**config.mk**
```make
export PLATFORM = ihp-sg13g2
export DESIGN_NAME = fifo_uart_tx
export DESIGN_NICKNAME = d
export VERILOG_FILES = /design/src/rtl/fifo_uart_tx.sv
export SDC_FILE = /design/constraint.sdc
export NUM_CORES = 1
export LEC_CHECK = 0
export ABC_AREA = 1
export BUFFER_PORTS_ARGS = -buffer_cell sg13g2_buf_4
export CAP_MARGIN = 20
export CORE_MARGIN = 22
export CORE_UTILIZATION = 58
export DETAILED_ROUTE_END_ITERATION = 10
export PLACE_DENSITY = 0.81
export SLEW_MARGIN = 25
export SYNTH_ARGS = -nofsm -noshare
export SYNTH_HDL_FRONTEND = slang
export SYNTH_SLANG_ARGS = --single-unit
```
**constraint.sdc**
```tcl
create_clock -name clk -period 1.2 [get_ports clk]
set_input_delay 0.24 -clock clk [delete_from_list [all_inputs] [get_ports clk]]
set_output_delay 0.24 -clock clk [all_outputs]
set_load 0.01 [all_outputs]
```
**src/rtl/fifo_uart_tx.sv**
```systemverilog
// fifo_uart_tx: pops bytes from a synchronous byte FIFO and sends them as UART frames (8N1, LSB first).
// Define FIFO_UART_TX_PARITY_EN to insert an even-parity bit after data bit 7 (11-bit frames).
module fifo_uart_tx #(
    parameter int CLKS_PER_BIT = 868
) (
    input  logic       clk,
    input  logic       reset_n,
    input  logic       fifo_empty,
    input  logic [7:0] fifo_data,
    output logic       fifo_read,
    output logic       tx,
    output logic       busy
);

    localparam int CW = (CLKS_PER_BIT > 1) ? $clog2(CLKS_PER_BIT) : 1;
    localparam logic [CW-1:0] LAST_CNT = CW'(CLKS_PER_BIT - 1);

    typedef enum logic [2:0] {
        S_IDLE   = 3'd0,
        S_LOAD   = 3'd1,
        S_START  = 3'd2,
        S_DATA   = 3'd3,
`ifdef FIFO_UART_TX_PARITY_EN
        S_PARITY = 3'd5,
`endif
        S_STOP   = 3'd4
    } state_t;

    state_t        r_state;
    logic [CW-1:0] r_baud_cnt;
    logic [2:0]    r_bit_idx;
    logic [7:0]    r_shreg;
    logic          r_tx;
    logic          r_busy;
    logic          w_bit_end;

`ifdef FIFO_UART_TX_PARITY_EN
    logic          r_parity;

    function automatic logic even_parity(input logic [7:0] b);
        return ^b;
    endfunction
`endif

    assign w_bit_end = (r_baud_cnt == LAST_CNT);
    assign fifo_read = (r_state == S_IDLE) && !fifo_empty;
    assign tx        = r_tx;
    assign busy      = r_busy;

    // Frame sequencer; tx and busy are loaded from the next-state decode so they move only on bit boundaries
    always_ff @(posedge clk or negedge reset_n) begin
        if (!reset_n) begin
            r_state    <= S_IDLE;
            r_baud_cnt <= '0;
            r_bit_idx  <= 3'd0;
            r_shreg    <= 8'h00;
            r_tx       <= 1'b1;
            r_busy     <= 1'b0;
`ifdef FIFO_UART_TX_PARITY_EN
            r_parity   <= 1'b0;
`endif
        end else begin
            case (r_state)
                S_IDLE: begin
                    r_tx <= 1'b1;
                    if (fifo_read) begin
                        r_state <= S_LOAD;
                        r_busy  <= 1'b1;
                    end
                end
                // fifo_data was updated by the edge that sampled the read strobe
                S_LOAD: begin
                    r_shreg    <= fifo_data;
                    r_baud_cnt <= '0;
                    r_bit_idx  <= 3'd0;
`ifdef FIFO_UART_TX_PARITY_EN
                    r_parity   <= even_parity(fifo_data);
`endif
                    r_state    <= S_START;
                    r_tx       <= 1'b0;
                end
                S_START: begin
                    if (w_bit_end) begin
                        r_baud_cnt <= '0;
                        r_state    <= S_DATA;
                        r_tx       <= r_shreg[0];
                    end else begin
                        r_baud_cnt <= r_baud_cnt + CW'(1);
                    end
                end
                S_DATA: begin
                    if (w_bit_end) begin
                        r_baud_cnt <= '0;
                        r_shreg    <= {1'b0, r_shreg[7:1]};
                        if (r_bit_idx == 3'd7) begin
                            r_bit_idx <= 3'd0;
`ifdef FIFO_UART_TX_PARITY_EN
                            r_state   <= S_PARITY;
                            r_tx      <= r_parity;
`else
                            r_state   <= S_STOP;
                            r_tx      <= 1'b1;
`endif
                        end else begin
                            r_bit_idx <= r_bit_idx + 3'd1;
                            r_tx      <= r_shreg[1];
                        end
                    end else begin
                        r_baud_cnt <= r_baud_cnt + CW'(1);
                    end
                end
`ifdef FIFO_UART_TX_PARITY_EN
                S_PARITY: begin
                    if (w_bit_end) begin
                        r_baud_cnt <= '0;
                        r_state    <= S_STOP;
                        r_tx       <= 1'b1;
                    end else begin
                        r_baud_cnt <= r_baud_cnt + CW'(1);
                    end
                end
`endif
                S_STOP: begin
                    r_tx <= 1'b1;
                    if (w_bit_end) begin
                        r_baud_cnt <= '0;
                        r_state    <= S_IDLE;
                        r_busy     <= 1'b0;
                    end else begin
                        r_baud_cnt <= r_baud_cnt + CW'(1);
                    end
                end
                default: begin
                    r_state    <= S_IDLE;
                    r_baud_cnt <= '0;
                    r_bit_idx  <= 3'd0;
                    r_tx       <= 1'b1;
                    r_busy     <= 1'b0;
                end
            endcase
        end
    end

endmodule

```
* After elaboration in Yosys (flattened, before gate mapping)
Index checks and enable logic that the tools add are counted.
** Operators by class
- Add/subtract/negate cells :: 2
- Equality and inequality tests :: 11
- Muxes and demuxes :: 20
- Bitwise logic cells :: 2
- Reductions and logical operators :: 12
** Operator list (count)
- $mux W3 :: 7
- $pmux W10 S2 :: 1
- $pmux W8 S2 :: 1
- $pmux W3 S5 :: 1
- $add A10 B1 Y10 const B :: 1
- $eq A10 B10 Y1 const B :: 1
- $mux W10 :: 1
- $ne A2 B2 Y1 const B :: 5
- $reduce_or A3 Y1 :: 3
- $mux W8 :: 1
- $eq A3 B2 Y1 const B :: 2
- $eq A3 B3 Y1 const B :: 2
- $pmux W1 S3 :: 2
- $pmux W3 S2 :: 1
- $reduce_and A2 Y1 :: 3
- $mux W1 :: 5
- $reduce_and A5 Y1 :: 1
- $add A3 B1 Y3 const B :: 1
- $eq A3 B1 Y1 const B :: 1
- $logic_not A3 Y1 :: 1
- $reduce_and A3 Y1 :: 1
- $not A1 Y1 :: 2
- $reduce_bool A2 Y1 :: 1
- $logic_and A1 B1 Y1 :: 1
- $logic_not A1 Y1 :: 1
** Word-level totals
- Flip-flop bits (word level) :: 26
- Input bits :: 11
- Output and inout bits :: 3
- Logic and storage cells :: 53

* Logic depth before layout (Yosys ltp)
Gate-level depths: netlist (run 1).
- Depth after elaboration :: 4
- Mapped depth :: 9

* Worst setup path after synthesis (run 1)
OpenSTA, ideal clock, no wires.
- Path type :: reg2reg
- Start point :: reg r_state[2]
- End point :: reg r_baud_cnt[8]
- Library setup time :: 0.121 ns
- Arrival time :: 0.829 ns
- Required time :: 1.079 ns
- Slack :: 0.250 ns
- Cell stages (with the launch flop) :: 8
- Path buffers :: 0
- Clock period less this slack :: 0.950 ns
- Cell sequence :: dfrbpq_1 nor2_1 nand2_2 nand2_1 nor3_2 nand2_1 xor2_1 nor2b_1
** Between the ends
- Longest elaborated chain between the ends :: 3
** RTL lines
- start, declared :: line 29 : state_t r_state;
- start signal, assigned :: line 53 : r_state <= S_IDLE;
- start signal, assigned :: line 67 : r_state <= S_LOAD;
- start signal, assigned :: line 79 : r_state <= S_START;
- $eq A3 B3 Y1 or $eq A3 B2 Y1 (tied branches) :: line 63 : case (r_state)
- $reduce_or A3 Y1 (no source line)
- $pmux W10 S2 :: line 63
- end signal, assigned :: line 88 : r_baud_cnt <= r_baud_cnt + CW'(1);
- end signal, assigned :: line 109 : r_baud_cnt <= r_baud_cnt + CW'(1);
- end signal, assigned :: line 130 : r_baud_cnt <= r_baud_cnt + CW'(1);
- end, declared :: line 30 : logic [CW-1:0] r_baud_cnt;
Several ways; a longest one is shown, not always the timed one.
A chain may end at the register's enable or synchronous reset.

* Final worst setup path (run 1)
- Start point :: reg r_baud_cnt[8]
- End point :: reg r_shreg[2]
** Between the ends
- Longest elaborated chain between the ends :: 3
** RTL lines
- $eq A10 B10 Y1 :: line 45 : assign w_bit_end = (r_baud_cnt == LAST_CNT);
- $ne A2 B2 Y1 (no source line)
- $reduce_and A2 Y1 (no source line)
- end signal, assigned :: line 73 : r_shreg <= fifo_data;
- end signal, assigned :: line 94 : r_shreg <= {1'b0, r_shreg[7:1]};
- end, declared :: line 32 : logic [7:0] r_shreg;
Every way passes these cells.

==> results.py, run 1 <==
metrics = {
    "setup_path": {
        "r2r_slack_ps": 80,
        "arrival_ps": 1210,
        "start_kind": "register",
        "critPathLaunch": "r_baud_cnt[8]$_DFFE_PN0N_",
        "required_ps": 1280,
        "r2r_end": "r_shreg[2]$_DFFE_PN0P_",
        "reg2reg_from": "r_baud_cnt[8]$_DFFE_PN0N_",
        "reg2reg_depth": 7,
        "endpoint_kind": "register",
        "crit_type": "register to register",
        "worstPathMaxFanout": 6,
    },
    "die": {
        "core_area_um2": 4226,
        "taps": 0,
        "die_w_um": 109.9,
        "dieArea_um2": 12070,
        "ios": 14,
        "initial_core_util_pct": 59.55,
        "die_h_um": 109.9,
        "std_cell_rows": 17,
    },
    "logic_synthesis": {
        "netlist_instances": 169,
        "synth_area_per_cell_um2": 14.89,
        "ys_types": 22,
        "synthSimpleGateAreaFrac_pct": 30.64,
        "synth_mux_area_share_pct": 5.047,
        "ys_ff_latch": 26,
        "syn_area_um2": 2517,
        "synth_xor_area_share_pct": 2.307,
        "synth-seq-area-share_pct": 50.61,
        "synth_comb_area_leader": "simple AND/OR/NAND/NOR gates",
        "synth_compound_area_share_pct": 6.270,
        "syn_nets": 180,
        "ys_warn_count": 1,
    },
    "place": {
        "gp_congestion": 0.5056,
        "placed_area_um2": 2756,
        "io_buffers": 13,
        "hpwl_um": 3180,
    },
    "finish": {
        "fin_area_um2": 2892,
        "fin_nets": 215,
        "fill_cells": 188,
        "drive_gt1_share_pct": 16.67,
        "diodes": 0,
        "areaGrowthSynthToFinish_pct": 14.92,
    },
    "clocking": {
        "insertion_delay_ps": 200,
        "root_buffer": "buf_2",
        "cts_made_buffers": 5,
        "cts_tree": "done",
        "cts_buffer_depth": 2,
        "clock_sinks": 26,
        "h-tree-depth": 2,
        "clk_pin_slew_ps": 80,
    },
    "sta": {
        "rsz0062_at_grt": "false",
        "period_share_pct": 93.68,
        "setup_violations": 0,
        "fin_worst_skew_ps": 5.580,
        "finalHoldViolations": 0,
        "drv_fanout": 0,
        "max_slew_margin_pct": 91.17,
        "worst_slew_pin_slew_ps": 221.5,
        "drv_slew": 0,
        "fmax_ghz": 0.8895,
        "min_period_ps": 1124,
        "setup_tns_ps": 0,
    },
    "drt": {
        "wl_metal2_um": 2135,
        "routed_wl_um": 3973,
        "firstDrtPassIters": 4,
        "route.metal4.wl_um": 65,
        "drc": 0,
        "num_vias": 1169,
        "antenna_left": 0,
        "routed_via_density": 5.730,
        "metal3WireLength_um": 1772,
        "topRoutingLayerUsed": "Metal4",
        "wl_per_cell_um": 19.48,
        "drtIter0Drc": 65,
    },
    "min_path": {
        "min_from": "fifo_data[7]",
        "whs_path_depth": 3,
        "min_path_type": "primary input to register",
        "whs_endpoint": "r_shreg[7]$_DFFE_PN0P_",
    },
    "global_route": {
        "grt_usage_pct": 4.673,
        "grt_max_degree": 9,
        "grt_pass1_vias": 1121,
        "grt_overflow": 0,
        "antenna_found_initial": 0,
        "grt_pass1_wl_um": 6393,
    },
    "power": {
        "p_leak_uw": 0.1022,
        "power_density_nw_per_um2": 485.2,
        "ir_drop_mv": 3.861,
    },
    "run_status": {
        "outcome": "finished, final reports clean",
    },
    "job": {
        "cap_violations": 0,
    },
}
## worst max-delay path: stages, from the launching register on
cell and delay (ps):
dfrbpq_1 240, nand2_1 80, nor3_2 120, nand3_1 180, nand2_2 110, buf_2 120
nand3_1 100, nand2_1 60
## routing by layer
metal	track usage, %	vias up
Metal1	-	634
Metal2	11.98	513
Metal3	7.316	22
Metal4	0	0
Metal5	0	-
## flip-flops by register name, summed over array words and instances, names as in the netlist
signal,count
busy,1
r_baud_cnt,10
r_bit_idx,3
r_shreg,8
r_state,3
tx,1
## worst max-delay path by stage
stage	cells past startpoint	slack, ps	to
floorplan	7	250	r_baud_cnt[8]$_DFFE_PN0N_
global placement	8	90	r_baud_cnt[8]$_DFFE_PN0N_
detailed placement	9	60	r_baud_cnt[2]$_DFFE_PN0N_
CTS	4	6	fifo_read
global route	7	2	r_bit_idx[2]$_DFFE_PN0P_
finish	7	80	r_shreg[2]$_DFFE_PN0P_
## cells by family (layout without fill, tap and decap cells)
family | count (synthesis) | in the layout
flip-flops | 26 | 26
multiplexers | 7 | 7
XOR/XNOR | 4 | 4
buffers and inverters | 22 | 57
AND/OR/NAND/NOR | 93 | 93
AO/OA/AOI/OAI | 17 | 17
## power breakdown
group	switching [uW]	internal, uW	total (uW)
logic	16.1	22.3	38.4
registers	0	1100	1100
clock network	178	89.1	267
total	194	1210	1400
## layout by cell type, fill, tap and decap left out
cell type / n
nand2_1: 43
dfrbpq_1: 24
inv_1: 22
nor2_1: 14
buf_4: 14
buf_1: 14
nand3_1: 12
a21oi_1: 10
mux2_1: 7
buf_2: 6
nand2_2: 5
o21ai_1: 5
nor2_2: 4
nand2b_1: 4
nand4_1: 3
nor3_2: 2
nor3_1: 2
a22oi_1: 2
xor2_1: 2
nor2b_1: 2
xnor2_1: 2
dfrbpq_2: 2
nand3b_1: 1
inv_4: 1
nor4_1: 1
## synth_stat cells
| cell | n | share of area, % |
|---|---|---|
| nand2_1 | 44 | 13 |
| dfrbpq_1 | 26 | 51 |
| inv_1 | 20 | 4.3 |
| nor2_1 | 16 | 4.6 |
| nand3_1 | 12 | 4.3 |
| a21oi_1 | 10 | 3.6 |
| mux2_1 | 7 | 5.0 |
| o21ai_1 | 5 | 1.8 |
| nand2_2 | 4 | 1.7 |
| nand2b_1 | 4 | 1.4 |
| nand4_1 | 3 | 1.3 |
| a22oi_1 | 2 | 0.86 |
| nor2_2 | 2 | 0.87 |
| nor2b_1 | 2 | 0.72 |
| nor3_1 | 2 | 0.72 |
| nor3_2 | 2 | 1.3 |
| xnor2_1 | 2 | 1.2 |
| xor2_1 | 2 | 1.2 |
| buf_2 | 1 | 0.36 |
| inv_4 | 1 | 0.43 |
| nand3b_1 | 1 | 0.50 |
| nor4_1 | 1 | 0.43 |
## metrics by stage
stage	cells	util, %	power (uW)	worst slack [ps]	hold slack, ps
final	204	68.44	1403	75.81	214.3
after global routing	204	68.44	1437	1.897	208.2
after CTS	196	66.55	1408	5.609	215.4
after detailed placement	189	65.22	1159	59.70	285.4
after global placement	189	65.22	1159	85.84	275.7
after floorplan	169	-	1128	249.5	265.8
## cell type report
cell class / instances / area (um2) / area share [%]
sequential: 26 / 1277 / 44.17
clock buffer: 5 / 45.36 / 1.568
timing repair buffer: 29 / 313.9 / 10.85
multi-input combinational: 121 / 1125 / 38.90
clock inverter: 2 / 10.89 / 0.3764
inverter: 21 / 119.8 / 4.141
## repair_timing
action | in CTS | in global routing
setup endpoints to repair | 0 | 11
hold buffers | 0 | 0
setup buffers | 0 | 8
resized for setup | 0 | 7
(Power assumes the default switching activity.)
==> run 2: changes to the inputs <==
SETUP_SLACK_MARGIN = 0.4   (was unset)
==> run 2 against run 1 <==
Sequential cell count unchanged. First-iteration DRC count is 140% higher. Worst setup slack better by 36 ps. Core utilization grew 16 points. Via count rose by 34%. Worst hold slack worse by 3.8 ps. Global-route usage is 1.5 points higher. Combinational power increased by 4%.
==> results.py, run 2 (synthesis results as in run 1) <==
metrics = {
    "min_path": {
        "min_path_type": "primary input to async pin",
    },
    "finish": {
        "fin_nets": 257,
        "final_common_cell": "buf_1",
        "largest-register": "r_baud_cnt",
        "final_cell_mix": "buf_1 (46), nand2_2 (26), nand2_1 (22), nor2_2 (14), dfrbpq_1 (14)",
        "register_area_um2": 1295,
        "largestRegisters": "r_baud_cnt (10), r_shreg (8)",
        "drive_gt1_share_pct": 42.91,
        "largest_reg_flops": 10,
        "multiInputGateArea_um2": 1301,
        "diodes": 0,
        "areaGrowthSynthToFinish_pct": 41.02,
        "fill_cells": 127,
    },
    "setup_path": {
        "worstPathMaxFanout": 3,
        "crit_type": "register to register",
        "crit_buf_inv": 2,
        "r2r_end": "tx$_DFFE_PN1P_",
        "critPathMaxStageDelay_ps": 220,
        "start_kind": "register",
        "r2r_slack_ps": 110,
        "crit_slowest_cell": "dfrbpq_2",
        "endpoint_kind": "register",
        "reg2reg_from": "r_baud_cnt[3]$_DFFE_PN0N_",
        "arrival_ps": 1160,
        "reg2reg_depth": 8,
        "required_ps": 1270,
        "cp_top_family": "simple AND/OR/NAND/NOR gates",
        "crit_top_cell": "nand3_1",
        "critPathLaunch": "r_baud_cnt[3]$_DFFE_PN0N_",
        "crit_chain": "nor2_2 > nand3b_1 > inv_1 > nand3_1 > nand2_2 > buf_1 > nand3_1 > o21ai_1",
    },
    "power": {
        "ir_drop_mv": 4.835,
        "power_density_nw_per_um2": 403.5,
        "power_uw": 1432,
        "p_leak_uw": 0.07892,
    },
    "sta": {
        "rsz0062_at_grt": "true",
        "fmax_ghz": 0.9192,
        "setup_violations": 0,
        "setup_tns_ps": 0,
        "whs_ps": 210.6,
        "period_share_pct": 90.66,
        "min_period_ps": 1088,
        "worst_slew_pin_slew_ps": 224.1,
        "setup_ws_ps": 112.1,
        "fin_worst_skew_ps": 11.83,
        "drv_fanout": 0,
        "drv_slew": 0,
        "max_slew_margin_pct": 91.06,
        "finalHoldViolations": 0,
    },
    "clocking": {
        "h-tree-depth": 2,
        "clock_sinks": 26,
        "holdBufCountCts": 0,
        "cts_tree": "done",
        "clk_pin_slew_ps": 80,
        "cts_made_buffers": 5,
        "cts_buffer_depth": 2,
        "insertion_delay_ps": 220,
        "root_buffer": "buf_2",
    },
    "run_status": {
        "outcome": "finished, final reports clean",
    },
    "die": {
        "taps": 0,
        "std_cell_rows": 17,
        "die_h_um": 109.9,
        "initial_core_util_pct": 59.55,
        "ios": 14,
        "die_w_um": 109.9,
        "dieArea_um2": 12070,
        "core_area_um2": 4226,
    },
    "drt": {
        "routed_wl_um": 6264,
        "drtIter0Drc": 154,
        "wl_per_cell_um": 25.36,
        "firstDrtPassIters": 4,
        "drc": 0,
        "num_vias": 1562,
        "antenna_left": 0,
        "routed_via_density": 6.324,
    },
    "global_route": {
        "grt_overflow": 0,
        "grt_pass1_vias": 1388,
        "grt_usage_pct": 6.177,
        "grt_pass1_wl_um": 8222,
        "antenna_found_initial": 0,
        "grt_max_degree": 9,
    },
    "place": {
        "hpwl_um": 3222,
        "io_buffers": 13,
        "place_ws_ps": 123.1,
        "gp_congestion": 0.4980,
    },
    "job": {
        "cap_violations": 0,
    },
}
## run 2: cell types whose count changed in the layout (fill, tap and decap cells not counted), sizes merged
cell  delta
buf     +43
## run 2: cell type report
type	count	area share (%)
inverters	21	4.090
multi-input cells	121	36.66
clock inverters	2	0.3067
flip-flops and latches	26	36.50
clock buffers	6	1.483
repair buffers	71	20.96
## run 2: worst max-delay path by stage
stage,endpoint,slack [ps],cells after the start
2_1_floorplan,r_shreg[0]$_DFFE_PN0P_,300,8
3_3_place_gp,r_baud_cnt[8]$_DFFE_PN0N_,140,8
3_5_place_dp,r_baud_cnt[8]$_DFFE_PN0N_,120,8
4_1_cts,fifo_read,200,4
5_1_grt,tx$_DFFE_PN1P_,9,8
6_report,tx$_DFFE_PN1P_,110,8
## run 2: power breakdown
part | internal, uW | switching, uW | total (uW)
Sequential | 1100 | 0 | 1100
Combinational | 22.3 | 17.5 | 39.9
Clock | 98.4 | 194 | 292
## run 2: through the flow
| stage | instance area (um2) | utilization, % | instances |
|---|---|---|---|
| finish | 3549 | 83.98 | 247 |
| detailed placement | 2789 | 65.99 | 189 |
| CTS | 3291 | 77.89 | 234 |
| global placement | 2789 | 65.99 | 189 |
| global route | 3549 | 83.98 | 247 |
| floorplan | 2555 | - | 169 |
## run 2: what timing repair did
action,4_1_cts,5_1_grt
setup buffers,37,13
gates resized for setup,44,31
endpoints found under the setup margin,27,29
pin swaps,12,23
cloned,0,0
## run 2: metal layers
metal / track usage, % / wire (um) / up-vias
Metal5: 0 / 0 / -
Metal2: 16.37 / 2911 / 727
Metal4: 0.5190 / 865 / 0
Metal1: - / - / 718
Metal3: 8.886 / 2487 / 117
==> run 3: changes to the inputs <==
MAX_ROUTING_LAYER = Metal4   (was unset)
==> run 3 against run 2 <==
Clock skew grew 2.6 ps. Fmax decreased by 5.4%. Sequential power barely moved. Die area unchanged. Sequential cell count stayed put. Core utilization did not move. Final cell count did not move. Critical path type unchanged. Highest routed layer unchanged.
==> results.py, run 3 (synthesis results as in run 1) <==
metrics = {
    "run_status": {
        "outcome": "finished, final reports clean",
    },
    "setup_path": {
        "crit_top_cell": "nand3_1",
        "worstPathMaxFanout": 3,
        "cp_top_family": "simple AND/OR/NAND/NOR gates",
        "required_ps": 1260,
        "arrival_ps": 1210,
        "endpoint_kind": "register",
        "critPathMaxStageDelay_ps": 230,
        "crit_type": "register to register",
        "crit_slowest_cell": "dfrbpq_2",
        "crit_buf_inv": 2,
        "start_kind": "register",
        "crit_chain": "nor2_2 > nand3b_1 > inv_1 > nand3_1 > nand2_2 > buf_1 > nand3_1 > o21ai_1",
    },
    "sta": {
        "drv_slew": 0,
        "finalHoldViolations": 0,
        "setup_violations": 0,
        "fin_worst_skew_ps": 14.46,
        "rsz0062_at_grt": "true",
        "fmax_ghz": 0.8698,
        "worst_slew_pin_slew_ps": 222.3,
        "setup_tns_ps": 0,
        "period_share_pct": 95.80,
        "max_slew_margin_pct": 91.13,
        "min_period_ps": 1150,
        "drv_fanout": 0,
    },
    "drt": {
        "wl_per_cell_um": 25.44,
        "drc": 0,
        "firstDrtPassIters": 4,
        "num_vias": 1558,
        "routed_wl_um": 6284,
        "antenna_left": 0,
        "drtIter0Drc": 158,
        "routed_via_density": 6.308,
    },
    "power": {
        "p_int_uw": 1220,
        "p_switching_uw": 216.8,
        "p_seq_share_pct": 76.5,
        "ir_drop_mv": 4.842,
        "power_density_nw_per_um2": 404.8,
        "p_leak_uw": 0.07892,
        "power_uw": 1437,
        "p_clk_share_pct": 20.7,
        "sw_frac_of_total_pct": 15.09,
        "comb_power_share_pct": 2.8,
    },
    "clocking": {
        "clock_sinks": 26,
        "cts_buffer_depth": 2,
        "cts_made_buffers": 5,
        "clk_pin_slew_ps": 90,
        "h-tree-depth": 2,
        "insertion_delay_ps": 220,
        "root_buffer": "buf_2",
        "cts_tree": "done",
        "holdBufCountCts": 0,
    },
    "global_route": {
        "grt_max_degree": 9,
        "grt_pass1_wl_um": 8265,
        "antenna_found_initial": 0,
        "grt_pass1_vias": 1387,
        "grt_overflow": 0,
        "grt_usage_pct": 8.610,
    },
    "place": {
        "gp_congestion": 0.6179,
        "hpwl_um": 3222,
        "dp_cells": 189,
        "io_buffers": 13,
    },
    "min_path": {
        "min_path_type": "primary input to async pin",
    },
    "die": {
        "die_w_um": 109.9,
        "std_cell_rows": 17,
        "core_area_um2": 4226,
        "initial_core_util_pct": 59.55,
        "taps": 0,
        "die_h_um": 109.9,
        "ios": 14,
        "dieArea_um2": 12070,
    },
    "finish": {
        "diodes": 0,
        "areaGrowthSynthToFinish_pct": 41.02,
        "largest_reg_flops": 10,
        "final_cell_mix": "buf_1 (46), nand2_2 (26), nand2_1 (22), nor2_2 (14), dfrbpq_1 (14)",
        "drive_gt1_share_pct": 42.91,
        "final_common_cell": "buf_1",
        "largest-register": "r_baud_cnt",
        "fin_cells": 247,
        "fin_nets": 257,
        "largestRegisters": "r_baud_cnt (10), r_shreg (8)",
    },
    "job": {
        "cap_violations": 0,
    },
}
-- run 3: power groups by stage --
stage | Combinational (uW) | Sequential, uW | Clock (uW)
after floorplan | 6.50 | 1120 | 0
after global placement | 38.4 | 1120 | 0
after detailed placement | 38.9 | 1120 | 0
after CTS | 39.6 | 1100 | 289
after global routing | 42.6 | 1100 | 330
final | 40.0 | 1100 | 298
-- run 3: final cells by class --
cell class | instances | area [um2]
Clock buffer | 6 | 52.62
Sequential cell | 26 | 1295
Timing Repair Buffer | 71 | 743.9
Multi-Input combinational cell | 121 | 1301
Inverter | 21 | 145.2
Fill cell | 127 | 676.8
Clock inverter | 2 | 10.89
-- run 3: timing repair --
item,CTS,global route
pin swaps,12,23
gates resized for setup,44,31
setup endpoints to repair,27,29
setup buffers,37,13
-- run 3: layer usage --
layer	GRT usage, %	vias to the layer above	wire length [um]
Metal5	-	-	0
Metal1	-	721	-
Metal2	16.21	721	3062
Metal3	8.975	116	2519
Metal4	0.5190	0	701
-- run 3: through the flow --
step,worst slack (ps),util (%),cell area [um2],hold slack [ps]
3_5_place_dp,123.1,65.99,2789,281.6
3_3_place_gp,144.6,65.99,2789,275.1
6_report,50.34,83.98,3549,210.4
2_1_floorplan,301.6,-,2555,265.8
5_1_grt,9.136,83.98,3549,183.5
4_1_cts,198.3,77.89,3291,202.6
-- run 3: worst reg2reg max path: cells and delay by family (launching register included) --
family | cells | stage delay [ps]
AO/OA/AOI/OAI | 1 | 100
AND/OR/NAND/NOR | 5 | 500
flip-flops | 1 | 230
buffers and inverters | 2 | 140
-- run 3: path summary, 6_finish.rpt --
check                                               start  slack, ps                        end  cells after the start
min in group clk                             fifo_data[7]        210     r_shreg[7]$_DFFE_PN0P_                      3
worst max register to register  r_baud_cnt[3]$_DFFE_PN0N_         50             tx$_DFFE_PN1P_                      8
worst min register to register     r_shreg[2]$_DFFE_PN0P_        300     r_shreg[2]$_DFFE_PN0P_                      2
worst min-delay path                              reset_n        210  r_baud_cnt[0]$_DFFE_PN0N_                      1
max in group asynchronous                         reset_n        690             tx$_DFFE_PN1P_                      2
worst max-delay path            r_baud_cnt[3]$_DFFE_PN0N_         50             tx$_DFFE_PN1P_                      8
